$ cat config.mk
export PLATFORM = ihp-sg13g2
export DESIGN_NAME = mm_mont_mul_flat
export DESIGN_NICKNAME = d
export VERILOG_FILES = /design/src/rtl/mm_mont_mul_if.sv /design/src/rtl/mm_mont_mul.sv /design/src/flat_wrapper.sv
export SDC_FILE = /design/constraint.sdc
export NUM_CORES = 1
export LEC_CHECK = 0
export ABC_AREA = 1
export ABC_CLOCK_PERIOD_IN_PS = 2900
export BUFFER_PORTS_ARGS = -buffer_cell sg13g2_buf_4
export CORE_ASPECT_RATIO = 1.2
export CORE_MARGIN = 22
export CORE_UTILIZATION = 55
export CTS_BUF_LIST = sg13g2_buf_4 sg13g2_buf_8
export DETAILED_ROUTE_END_ITERATION = 10
export GPL_ROUTABILITY_DRIVEN = 1
export PLACE_DENSITY_LB_ADDON = 0.25
export REMOVE_ABC_BUFFERS = 1
export SYNTH_ARGS = -nofsm -noshare
export SYNTH_HDL_FRONTEND = slang
export SYNTH_SLANG_ARGS = --single-unit
$ cat constraint.sdc
create_clock -name clk -period 2.9 [get_ports clk]
set_clock_uncertainty 0.15 [all_clocks]
set_input_delay 0.435 -clock clk [delete_from_list [all_inputs] [get_ports clk]]
set_output_delay 0.435 -clock clk [all_outputs]
set_load 0.01 [all_outputs]
$ cat src/rtl/mm_mont_mul_if.sv
// ---------------------------------------------------------------------------
// mm_mont_mul_if: request/result bundle for the Montgomery multiplier.
//   ce     clock enable (all multiplier registers hold while low)
//   start  launch request, accepted only in IDLE with ce high
//   a, b   operands (each expected below n)
//   n      odd modulus
//   p      result, valid while ready is high
//   ready  block idle, p holds the last result
//   err    operand-check flag (constant 0 unless MM_OPERAND_CHECK_EN)
// master: the requester driving operands; slave: the multiplier.
// ---------------------------------------------------------------------------
interface mm_mont_mul_if #(
  parameter int WIDTH = 16
) ();
  logic             ce;
  logic             start;
  logic [WIDTH-1:0] a;
  logic [WIDTH-1:0] b;
  logic [WIDTH-1:0] n;
  logic [WIDTH-1:0] p;
  logic             ready;
  logic             err;

  modport master (
    output ce, start, a, b, n,
    input  p, ready, err
  );

  modport slave (
    input  ce, start, a, b, n,
    output p, ready, err
  );
endinterface

$ cat src/rtl/mm_mont_mul.sv
// ---------------------------------------------------------------------------
// mm_mont_mul: bit-serial radix-2 Montgomery multiplier, p = a*b*2^-WIDTH mod n.
// One multiplier bit is consumed per enabled clock; a request takes
// 1 accept edge + WIDTH loop edges + 1 final-subtraction edge.
//
// Ports:
//   clk   rising-edge clock
//   rst   synchronous active-high reset (wins over ce)
//   bus   mm_mont_mul_if.slave: ce, start, a, b, n in; p, ready, err out
//
// Optional build macro MM_OPERAND_CHECK_EN: when defined, err is captured at
// the accepted start as (n even) | (a >= n) | (b >= n); when undefined err
// is tied low and no comparators exist.
// ---------------------------------------------------------------------------
module mm_mont_mul #(
  parameter int WIDTH = 16,
  parameter int CNT_W = 5
) (
  input logic          clk,
  input logic          rst,
  mm_mont_mul_if.slave bus
);

  typedef enum logic [1:0] {
    IDLE  = 2'd0,
    LOOP  = 2'd1,
    FINAL = 2'd2
  } state_t;

  localparam logic [CNT_W-1:0] LAST_I = CNT_W'(WIDTH - 1);
  localparam logic [CNT_W-1:0] ONE_I  = CNT_W'(1);

  state_t             state_r;
  state_t             state_s;
  logic [WIDTH-1:0]   a_r;
  logic [WIDTH-1:0]   b_r;
  logic [WIDTH-1:0]   n_r;
  // Accumulator stays below 2n, so two guard bits cover s + b + n.
  logic [WIDTH+1:0]   s_r;
  logic [CNT_W-1:0]   i_r;
  logic [WIDTH-1:0]   p_r;
  logic               ready_r;

  logic [WIDTH-1:0]   a_sh_s;
  logic [WIDTH+1:0]   add_s;
  logic [WIDTH+1:0]   t_s;
  logic [WIDTH+1:0]   fin_s;

  // Next-state logic for the IDLE -> LOOP -> FINAL sequence.
  always_comb begin
    state_s = state_r;
    case (state_r)
      IDLE: begin
        if (bus.start) begin
          state_s = LOOP;
        end else begin
          state_s = IDLE;
        end
      end
      LOOP: begin
        if (i_r == LAST_I) begin
          state_s = FINAL;
        end else begin
          state_s = LOOP;
        end
      end
      FINAL:   state_s = IDLE;
      default: state_s = IDLE;
    endcase
  end

  // State register, advancing only on enabled edges.
  always_ff @(posedge clk) begin
    if (rst) begin
      state_r <= IDLE;
    end else if (bus.ce) begin
      state_r <= state_s;
    end
  end

  // One Montgomery step: add b on the current a bit, make the sum even with n, halve.
  always_comb begin
    a_sh_s = a_r >> i_r;
    add_s  = s_r + (a_sh_s[0] ? {2'b00, b_r} : {(WIDTH+2){1'b0}});
    if (add_s[0]) begin
      t_s = add_s + {2'b00, n_r};
    end else begin
      t_s = add_s;
    end
    // Final conditional subtraction brings s from [0, 2n) into [0, n).
    if (s_r >= {2'b00, n_r}) begin
      fin_s = s_r - {2'b00, n_r};
    end else begin
      fin_s = s_r;
    end
  end

`ifdef MM_OPERAND_CHECK_EN
  logic err_r;

  // Operand-check flag, captured once per accepted request.
  always_ff @(posedge clk) begin
    if (rst) begin
      err_r <= 1'b0;
    end else if (bus.ce && (state_r == IDLE) && bus.start) begin
      err_r <= (bus.n[0] == 1'b0) | (bus.a >= bus.n) | (bus.b >= bus.n);
    end
  end

  assign bus.err = err_r;
`else
  assign bus.err = 1'b0;
`endif

  // Datapath registers: operand capture, serial accumulation, result and ready.
  always_ff @(posedge clk) begin
    if (rst) begin
      a_r     <= {WIDTH{1'b0}};
      b_r     <= {WIDTH{1'b0}};
      n_r     <= {WIDTH{1'b0}};
      s_r     <= {(WIDTH+2){1'b0}};
      i_r     <= {CNT_W{1'b0}};
      p_r     <= {WIDTH{1'b0}};
      ready_r <= 1'b1;
    end else if (bus.ce) begin
      case (state_r)
        IDLE: begin
          if (bus.start) begin
            a_r     <= bus.a;
            b_r     <= bus.b;
            n_r     <= bus.n;
            s_r     <= {(WIDTH+2){1'b0}};
            i_r     <= {CNT_W{1'b0}};
            ready_r <= 1'b0;
          end
        end
        LOOP: begin
          s_r <= t_s >> 1;
          i_r <= i_r + ONE_I;
        end
        FINAL: begin
          p_r     <= fin_s[WIDTH-1:0];
          ready_r <= 1'b1;
        end
        default: begin
          ready_r <= 1'b1;
        end
      endcase
    end
  end

  assign bus.p     = p_r;
  assign bus.ready = ready_r;

endmodule

$ cat src/flat_wrapper.sv
// flat-port wrapper written by rule: the top's interface ports become plain ports
module mm_mont_mul_flat 
#(
  parameter int WIDTH = 16,
  parameter int CNT_W = 5
)
  (clk, rst, bus_ce, bus_start, bus_a, bus_b, bus_n, bus_p, bus_ready, bus_err);
  mm_mont_mul_if #(.WIDTH(WIDTH)) bus_i ();
  input logic clk;
  input logic rst;
  input wire logic [$bits(bus_i.ce)-1:0] bus_ce;
  input wire logic [$bits(bus_i.start)-1:0] bus_start;
  input wire logic [$bits(bus_i.a)-1:0] bus_a;
  input wire logic [$bits(bus_i.b)-1:0] bus_b;
  input wire logic [$bits(bus_i.n)-1:0] bus_n;
  output wire logic [$bits(bus_i.p)-1:0] bus_p;
  output wire logic [$bits(bus_i.ready)-1:0] bus_ready;
  output wire logic [$bits(bus_i.err)-1:0] bus_err;
  assign bus_i.ce = bus_ce;
  assign bus_i.start = bus_start;
  assign bus_i.a = bus_a;
  assign bus_i.b = bus_b;
  assign bus_i.n = bus_n;
  assign bus_p = bus_i.p;
  assign bus_ready = bus_i.ready;
  assign bus_err = bus_i.err;
  mm_mont_mul #(.WIDTH(WIDTH), .CNT_W(CNT_W)) u_core (.clk(clk), .rst(rst), .bus(bus_i));
endmodule
==> results of run 1 <==
## cells by family (layout without fill, tap and decap cells)
family          Yosys count  after routing  share of synthesized area (%)
other cells               2             90                          0.134
compound gates          233            233                           20.0
simple gates            358            358                           26.6
buf+inv                 137            401                           8.05
xor+xnor                 36             36                           4.84
flops                    89             89                           40.4
## tightest hold or removal path: stages (launching register included)
cell,delay [ns]
dfrbpq_1,0.17
inv_1,0.04
a21oi_1,0.05
## timing repair
item	4_1_cts	5_1_grt
pin swaps	16	32
setup buffers	13	21
endpoints found under the setup margin	23	26
gates resized for setup	20	49
endpoints found under the hold margin	0	0
## cell usage after synthesis
| library cell | instances |
|---|---|
| nand2_1 | 145 |
| a21oi_1 | 124 |
| o21ai_1 | 99 |
| inv_1 | 96 |
| nor2_1 | 91 |
| dfrbpq_1 | 89 |
| nand3_1 | 50 |
| buf_1 | 33 |
| xnor2_1 | 30 |
| nor2b_1 | 26 |
| nand2_2 | 13 |
| nor3_1 | 13 |
| nand2b_1 | 11 |
| xor2_1 | 6 |
| a21o_1 | 5 |
| nand3b_1 | 5 |
| a21oi_2 | 3 |
| buf_2 | 3 |
| buf_8 | 2 |
| inv_2 | 2 |
| nor4_1 | 2 |
| a221oi_1 | 1 |
| a22oi_1 | 1 |
| inv_8 | 1 |
| nand4_1 | 1 |
| nor3_2 | 1 |
| tiehi | 1 |
| tielo | 1 |
## sequential cells by signal, summed over array words and instances, names as in the netlist
register          cells
u_core.s_r           17
u_core.a_r           16
u_core.b_r           16
u_core.bus.p         16
u_core.n_r           16
u_core.i_r            5
u_core.state_r        2
u_core.bus.ready      1
## final timing paths
kind                                      end  slack, ns
setup / recovery  u_core.s_r[15]$_SDFFE_PP0P_      -0.22
hold / removal     u_core.a_r[2]$_SDFFE_PP0P_       0.14
hold reg to reg    u_core.a_r[2]$_SDFFE_PP0P_       0.14
setup reg to reg  u_core.s_r[15]$_SDFFE_PP0P_      -0.22
## per-stage QoR
step | std cells | hold WS, ns
after floorplan | 905 | 0.120
after global placement | 1149 | 0.133
after detailed placement | 1149 | 0.137
after CTS | 1186 | 0.146
after global routing | 1207 | 0.166
final | 1207 | 0.141
## metal layers
layer	up-vias	wire length, microns
Metal5	-	7
Metal4	2	1140
Metal3	200	9340
Metal2	2834	13200
Metal1	3473	-
## power breakdown
part | switching [mW] | internal [mW] | total (mW)
logic | 0.261 | 0.198 | 0.459
registers | 0.0231 | 1.74 | 1.76
clock network | 0.319 | 0.434 | 0.753
## cells in the final DEF (no fill, tap or decap), types with 6 or more instances in the layout
cell	instances
buf_1	197
nand2_2	32
a21oi_2	19
nor2_2	12
nand2b_1	11
dfrbpq_1	86
nor3_1	10
buf_4	71
xnor2_1	30
a21oi_1	108
xor2_1	6
nand2_1	126
o21ai_1	99
tiehi	89
nand3_1	50
nor2b_1	24
buf_8	21
nor2_1	79
inv_1	102
## area by class of cell
cell class / count / area [sq um]
Clock inverter: 7 / 38.1
Sequential cell: 89 / 4370
Timing Repair Buffer: 278 / 2650
Inverter: 99 / 561
Fill cell: 946 / 4860
Clock buffer: 17 / 401
Tie cell: 90 / 653
Multi-Input combinational cell: 627 / 5780
==> impl_metrics.yaml, run 1 <==
cts:
  clock_sinks: 89
  hold_buffers: 0
  cts_buffers: 17
  cts_root_buf: "buf_8"
  cts-htree-levels: 4
  clk_latency_ns: 0.23
  clkTransAtPathRegs_ns: 0.03
  clockBufferDepth: 2
  cts_tree: "built"
die:
  die_w_microns: 172
  num_rows: 40
  nWellTaps: 0
  initial_core_util_pct: 55.9
  die_y_microns: 197
  core-area_sq_um: 19300
  dieArea_sq_um: 33900
  pin_count: 70
place:
  finalWeightedCongestion: 0.514
  place_area_sq_um: 13400
  place_ws_ns: -0.212
  portBuffers: 68
  dpl.hpwl_mm: 18.6
global_routing:
  grt-ovfl-total: 0
  grt_max_degree: 17
  grt.busiest_layer: "Metal2"
  grt_pass1_wl_mm: 37.2
  metal4_usage_pct: 0.187
  grt_antenna_before_repair: 0
  grt_pass1_vias: 6054
  use_metal3_pct: 13.5
  grt_use_metal2_pct: 25.8
  grt_usage_pct: 9.52
worst_setup_path:
  slowest_stage: "dfrbpq_2"
  cp.buffers_inverters: 1
  critPathRequiredTime_ns: 2.85
  worstSetupStartpoint: "u_core.i_r[2]$_SDFFE_PP0P_"
  crit_type: "register to register"
  r2r_start: "u_core.i_r[2]$_SDFFE_PP0P_"
  r2r_cells: 30
  start_kind: "register"
  cpMostUsedCell: "nand3_1"
  crit_arrival_ns: 3.06
  critPathMaxStageDelay_ns: 0.20
  crit_family: "simple AND/OR/NAND/NOR gates"
  cp.depth: 30
  worst-path-max-fanout: 5
  crit_path_end_kind: "register"
detailed_routing:
  dr.first_iter.drc_count: 352
  routed_wl_mm: 23.7
  first_pass_iters: 5
  dr_total_vias: 6509
  drc_errors: 0
  drtAntennaViolNets: 0
  vias_per_cell: 5.39
  wl_per_cell_microns: 19.6
pwr:
  power.total_mw: 2.97
  p_per_area_nw_per_um2: 206
  p_leak_nw: 385
  peakVddDrop_mv: 3.96
synthesis:
  ys_warn_count: 1
  ys_types: 28
  yosysTopAreaCell: "dfrbpq_1"
  syn-instance-count: 855
  ys_seq_area_share_pct: 40.4
  syn-cell-area_sq_um: 10800
  ys_seq_elements: 89
  synthTopCellsByArea: "dfrbpq_1 40%, a21oi_1 10%, nand2_1 9.7%"
  synth_top_cell_area_share_pct: 40.4
  avgSynthCellArea_sq_um: 12.6
timing:
  setup_ws_ns: -0.215
  rsz0062_at_grt: "true"
  drv_fanout: 1
  max-slew-margin-rel_pct: 85.1
  setup_violations: 7
  worst_pin_slew_ns: 0.375
  hold_viol_final: 0
  clock.fmax_mhz: 321
  fin_crit_sh_pct: 107
  report.final.slew_viol_count: 0
  finalSetupTns_ns: -1.25
  min_period_ns: 3.12
worst_hold_path:
  hp-start: "u_core.a_r[2]$_SDFFE_PP0P_"
  whs_path_depth: 2
  hp-class: "register to register"
final_layout:
  final_area_sq_um: 14400
  drive_above_1_share_pct: 14.4
  final_nets: 1254
  synthToLayoutAreaGrowth_pct: 33.8
  post-route-util_pct: 74.8
  antenna_cells: 0
flow_run:
  drv_cap: 0
status:
  status: "finished, violations left"
  violations: "max-fanout violations, negative setup slack"
Note: power is estimated with default switching activity, not from simulation.
==> run 2: changes to the inputs <==
- SETUP_SLACK_MARGIN: not set -> 0.5
==> run 2 against run 1 <==
The run still ends with max-fanout violations, negative setup slack unresolved. Maximum frequency fell by 1.1%. Power increased by 1.7%. Wire length increased by 5.1%. Critical path depth did not move. Hold slack about the same.
==> impl_metrics.yaml, run 2 (synthesis results as in run 1) <==
final_layout:
  multi_input_area_sq_um: 5860
  n_fill_cell: 887
  final_area_sq_um: 14800
  final_nets: 1285
  synthToLayoutAreaGrowth_pct: 37.0
  seqCellArea_sq_um: 4370
  largest_reg_flops: 17
  post-route-util_pct: 76.6
  antenna_cells: 0
  drive_above_1_share_pct: 16.2
  final_cell_mix: "218 x buf_1, 120 x nand2_1, 102 x inv_1, 101 x a21oi_1, 99 x o21ai_1"
  layout_commonest_cell: "buf_1"
  regMostFlops: "u_core.s_r"
timing:
  min_period_ns: 3.15
  fin_crit_sh_pct: 109
  drv_fanout: 1
  finalSetupTns_ns: -1.35
  clock.fmax_mhz: 318
  hold_viol_final: 0
  setup_ws_ns: -0.248
  worst_pin_slew_ns: 0.371
  max-slew-margin-rel_pct: 85.2
  rsz0062_at_grt: "true"
  report.final.slew_viol_count: 0
  setup_violations: 8
worst_setup_path:
  cpMostUsedCell: "nand3_1"
  cp.buffers_inverters: 1
  regToRegSetupSlack_ns: -0.25
  start_kind: "register"
  crit_family: "simple AND/OR/NAND/NOR gates"
  r2r_start: "u_core.i_r[2]$_SDFFE_PP0P_"
  critPathRequiredTime_ns: 2.85
  critPathMaxStageDelay_ns: 0.20
  regToRegEndpoint: "u_core.s_r[15]$_SDFFE_PP0P_"
  crit_type: "register to register"
  slowest_stage: "dfrbpq_2"
  crit_path_end_kind: "register"
  crit_arrival_ns: 3.09
  r2r_cells: 30
  worst-path-max-fanout: 5
detailed_routing:
  dr_total_vias: 6722
  wl_per_cell_microns: 20.1
  first_pass_iters: 4
  drtAntennaViolNets: 0
  vias_per_cell: 5.43
  dr.first_iter.drc_count: 451
  drc_errors: 0
  routed_wl_mm: 24.9
cts:
  cts_buffers: 17
  clk_latency_ns: 0.23
  clockBufferDepth: 2
  cts_root_buf: "buf_8"
  clkTransAtPathRegs_ns: 0.03
  cts-htree-levels: 4
  clock_sinks: 89
  cts_tree: "built"
  hold_buffers: 0
pwr:
  peakVddDrop_mv: 3.93
  combPwrFrac_pct: 16.8
  p_leak_nw: 375
  clock_power_share_pct: 24.9
  power_switching_mw: 0.627
  pwr-share-seq_pct: 58.3
  p_per_area_nw_per_um2: 205
  internal_power_mw: 2.40
  swShare_pct: 20.7
die:
  dieArea_sq_um: 33900
  nWellTaps: 0
  num_rows: 40
  core-area_sq_um: 19300
  initial_core_util_pct: 55.9
  die_y_microns: 197
  pin_count: 70
  die_w_microns: 172
place:
  dpl.hpwl_mm: 18.6
  place_ws_ns: -0.212
  finalWeightedCongestion: 0.514
  portBuffers: 68
  place_area_sq_um: 13400
global_routing:
  grt_pass1_wl_mm: 38.8
  grt_antenna_before_repair: 0
  grt_usage_pct: 9.95
  grt_pass1_vias: 6213
  grt-ovfl-total: 0
  grt_max_degree: 17
worst_hold_path:
  whs_path_depth: 2
  hp-start: "u_core.a_r[2]$_SDFFE_PP0P_"
  whs_endpoint: "u_core.a_r[2]$_SDFFE_PP0P_"
  hp-class: "register to register"
flow_run:
  drv_cap: 0
status:
  violations: "max-fanout violations, negative setup slack"
  status: "finished, violations left"
==> run 2: what timing repair did <==
item / CTS / global route
setup buffers: 42 / 23
gates resized for setup: 64 / 36
cloned: 0 / 0
endpoints found under the setup margin: 28 / 31
pin swaps: 30 / 42
==> run 2: metrics by stage <==
stage	total power [mW]	hold WS, ns	cells
after detailed placement	2.18	0.137	1149
after floorplan	2.00	0.120	905
final	3.02	0.141	1238
after global routing	3.14	0.166	1238
after global placement	2.17	0.133	1149
after CTS	3.00	0.146	1215
==> run 2: worst max-delay path by stage <==
stage                                    start                           to  cells after the start
finish              u_core.i_r[2]$_SDFFE_PP0P_  u_core.s_r[15]$_SDFFE_PP0P_                     30
global route        u_core.i_r[2]$_SDFFE_PP0P_  u_core.s_r[16]$_SDFFE_PP0P_                     30
global placement    u_core.i_r[0]$_SDFFE_PP0P_  u_core.s_r[13]$_SDFFE_PP0P_                     29
floorplan           u_core.i_r[2]$_SDFFE_PP0P_  u_core.s_r[16]$_SDFFE_PP0P_                     30
CTS                 u_core.i_r[2]$_SDFFE_PP0P_  u_core.s_r[13]$_SDFFE_PP0P_                     30
detailed placement  u_core.i_r[2]$_SDFFE_PP0P_  u_core.s_r[16]$_SDFFE_PP0P_                     28
==> run 2: worst min-delay path, cell delays in order (launching register included) <==
cell	delay, ns
dfrbpq_1	0.17
inv_1	0.04
a21oi_1	0.05
==> run 2: routing by layer <==
layer   wire, microns  global-route usage, %
Metal4           1530                  0.187
Metal2          13600                   27.2
Metal3           9710                   13.9
Metal5             33                      0
==> run 2: final cells by class <==
class	instances	area share, %
multi-input combinational	627	39.6
inverter	99	3.79
timing repair buffer	309	19.7
tie	90	4.42
clock buffer	17	2.71
sequential	89	29.5
clock inverter	7	0.258
==> run 2: power by group through the flow <==
stage | combinational (mW) | clock (mW) | sequential (mW)
6_report | 0.509 | 0.753 | 1.76
2_1_floorplan | 0.225 | 0 | 1.77
3_5_place_dp | 0.401 | 0 | 1.78
4_1_cts | 0.469 | 0.771 | 1.76
5_1_grt | 0.559 | 0.816 | 1.76
3_3_place_gp | 0.391 | 0 | 1.78
==> run 3: changes to the inputs <==
- CTS_BUF_LIST: sg13g2_buf_4 sg13g2_buf_8 -> sg13g2_buf_4
==> run 3 against run 2 <==
The flow still finishes with violations (max-fanout violations, negative setup slack). Non-clock buffer count up 42. Wire length rose by 2.9%. Clock power fell by 33%. Power decreased by 7.8%. Combinational power increased by 4.5%. Sequential share of layout area fell by 0.34 points. First-iteration DRC count up 2.7%. Die area unchanged. Count of clock-buffer cells in the layout is the same. Via count grew 3.8%. Final cell count increased by 3.4%. Global-route usage is 0.23 points higher. Highest routed layer unchanged.
==> impl_metrics.yaml, run 3 (synthesis results as in run 1) <==
global_routing:
  grt-ovfl-total: 0
  grt_usage_pct: 10.2
  grt_antenna_before_repair: 0
  grt_pass1_vias: 6417
  grt_pass1_wl_mm: 39.8
  grt_max_degree: 17
final_layout:
  largest_reg_flops: 17
  multi_input_area_sq_um: 5880
  final_nets: 1327
  regMostFlops: "u_core.s_r"
  n_fill_cell: 864
  synthToLayoutAreaGrowth_pct: 38.5
  layout_commonest_cell: "buf_1"
  seqCellArea_sq_um: 4370
  drive_above_1_share_pct: 17.0
  finalNonFillerCells: 1280
  antenna_cells: 0
  final_cell_mix: "252 x buf_1, 116 x nand2_1, 102 x inv_1, 102 x a21oi_1, 99 x o21ai_1"
detailed_routing:
  vias_per_cell: 5.45
  drc_errors: 0
  routed_wl_mm: 25.6
  dr_total_vias: 6979
  drt-metal2-wl_mm: 13.7
  first_pass_iters: 4
  wl_metal3_mm: 9.88
  wl_per_cell_microns: 20.0
  metal4WireLength_mm: 1.97
  dr.first_iter.drc_count: 463
  dr.max_layer_used: "Metal5"
  drtAntennaViolNets: 0
die:
  num_rows: 40
  dieArea_sq_um: 33900
  die_y_microns: 197
  core-area_sq_um: 19300
  initial_core_util_pct: 55.9
  pin_count: 70
  nWellTaps: 0
  die_w_microns: 172
pwr:
  p_per_area_nw_per_um2: 187
  clock_power_share_pct: 18.0
  p_leak_nw: 366
  internal_power_mw: 2.19
  peakVddDrop_mv: 3.25
  pwr-share-seq_pct: 62.9
  power_switching_mw: 0.596
  swShare_pct: 21.4
  power.total_mw: 2.79
  combPwrFrac_pct: 19.1
timing:
  fin_crit_sh_pct: 110
  report.final.slew_viol_count: 0
  hold_viol_final: 0
  hold_slack_ns: 0.145
  clock.fmax_mhz: 314
  setup_ws_ns: -0.283
  rsz0062_at_grt: "true"
  finalSetupTns_ns: -2.02
  worst_pin_slew_ns: 0.384
  setup_violations: 12
  min_period_ns: 3.18
  drv_fanout: 1
  max-slew-margin-rel_pct: 84.7
cts:
  clkTransAtPathRegs_ns: 0.05
  cts_tree: "built"
  clk_latency_ns: 0.29
  cts-htree-levels: 4
  cts_root_buf: "buf_4"
  cts_buffers: 17
  clockBufferDepth: 2
  clock_sinks: 89
  hold_buffers: 0
status:
  status: "finished, violations left"
  violations: "max-fanout violations, negative setup slack"
worst_setup_path:
  cp.depth: 29
  start_kind: "register"
  r2r_cells: 29
  cpMostUsedCell: "nand3_1"
  cp.buffers_inverters: 1
  worst-path-max-fanout: 5
  r2r_start: "u_core.i_r[2]$_SDFFE_PP0P_"
  crit_arrival_ns: 3.19
  worstSetupStartpoint: "u_core.i_r[2]$_SDFFE_PP0P_"
  crit_path_end_kind: "register"
  crit_family: "simple AND/OR/NAND/NOR gates"
  critPathMaxStageDelay_ns: 0.22
  crit_type: "register to register"
  slowest_stage: "dfrbpq_2"
  critPathRequiredTime_ns: 2.91
place:
  dpl.hpwl_mm: 18.6
  finalWeightedCongestion: 0.514
  dp.cells: 1149
  place_ws_ns: -0.212
  portBuffers: 68
worst_hold_path:
  hp-start: "u_core.a_r[2]$_SDFFE_PP0P_"
  hp-class: "register to register"
  whs_path_depth: 2
flow_run:
  drv_cap: 0
==> run 3: worst paths after layout <==
check	to	slack, ns
max	u_core.s_r[15]$_SDFFE_PP0P_	-0.28
min	u_core.a_r[2]$_SDFFE_PP0P_	0.15
min reg2reg	u_core.a_r[2]$_SDFFE_PP0P_	0.15
max reg2reg	u_core.s_r[15]$_SDFFE_PP0P_	-0.28
==> run 3: metal layers <==
metal   global-route usage [%]  vias up
Metal1                       -     3609
Metal2                    27.8     3052
Metal3                    14.0      312
Metal4                   0.522        6
Metal5                       0        -
==> run 3: per-stage QoR <==
| stage | instance area [sq um] | utilization, % |
|---|---|---|
| after floorplan | 11100 | - |
| after global placement | 13400 | 69.6 |
| after detailed placement | 13400 | 69.6 |
| after CTS | 14600 | 75.5 |
| after global routing | 15000 | 77.5 |
| final | 15000 | 77.5 |
==> run 3: worst min-delay path, cell delays in order, from the launching register on <==
cell and delay, ns:
dfrbpq_1 0.17, inv_1 0.04, a21oi_1 0.05
==> run 3: cell type report <==
cell class / count / area share (%)
clock buffers: 17 / 1.65
clock inverters: 7 / 0.255
inverters: 99 / 3.77
multi-input cells: 627 / 39.3
flip-flops and latches: 89 / 29.2
tie cells: 90 / 4.37
repair buffers: 351 / 21.4
==> run 3: what timing repair did <==
item,4_1_cts,5_1_grt
gates resized for setup,60,55
setup endpoints to repair,29,31
endpoints found under the hold margin,0,0
setup buffers,81,26
pin swaps,29,37
==> run 3: power groups by stage <==
stage          combinational (mW)  clock, mW  sequential (mW)
5_1_grt                     0.585      0.566             1.76
6_report                    0.532      0.503             1.76
4_1_cts                     0.483      0.518             1.75
2_1_floorplan               0.225          0             1.77
3_5_place_dp                0.401          0             1.78
3_3_place_gp                0.391          0             1.78
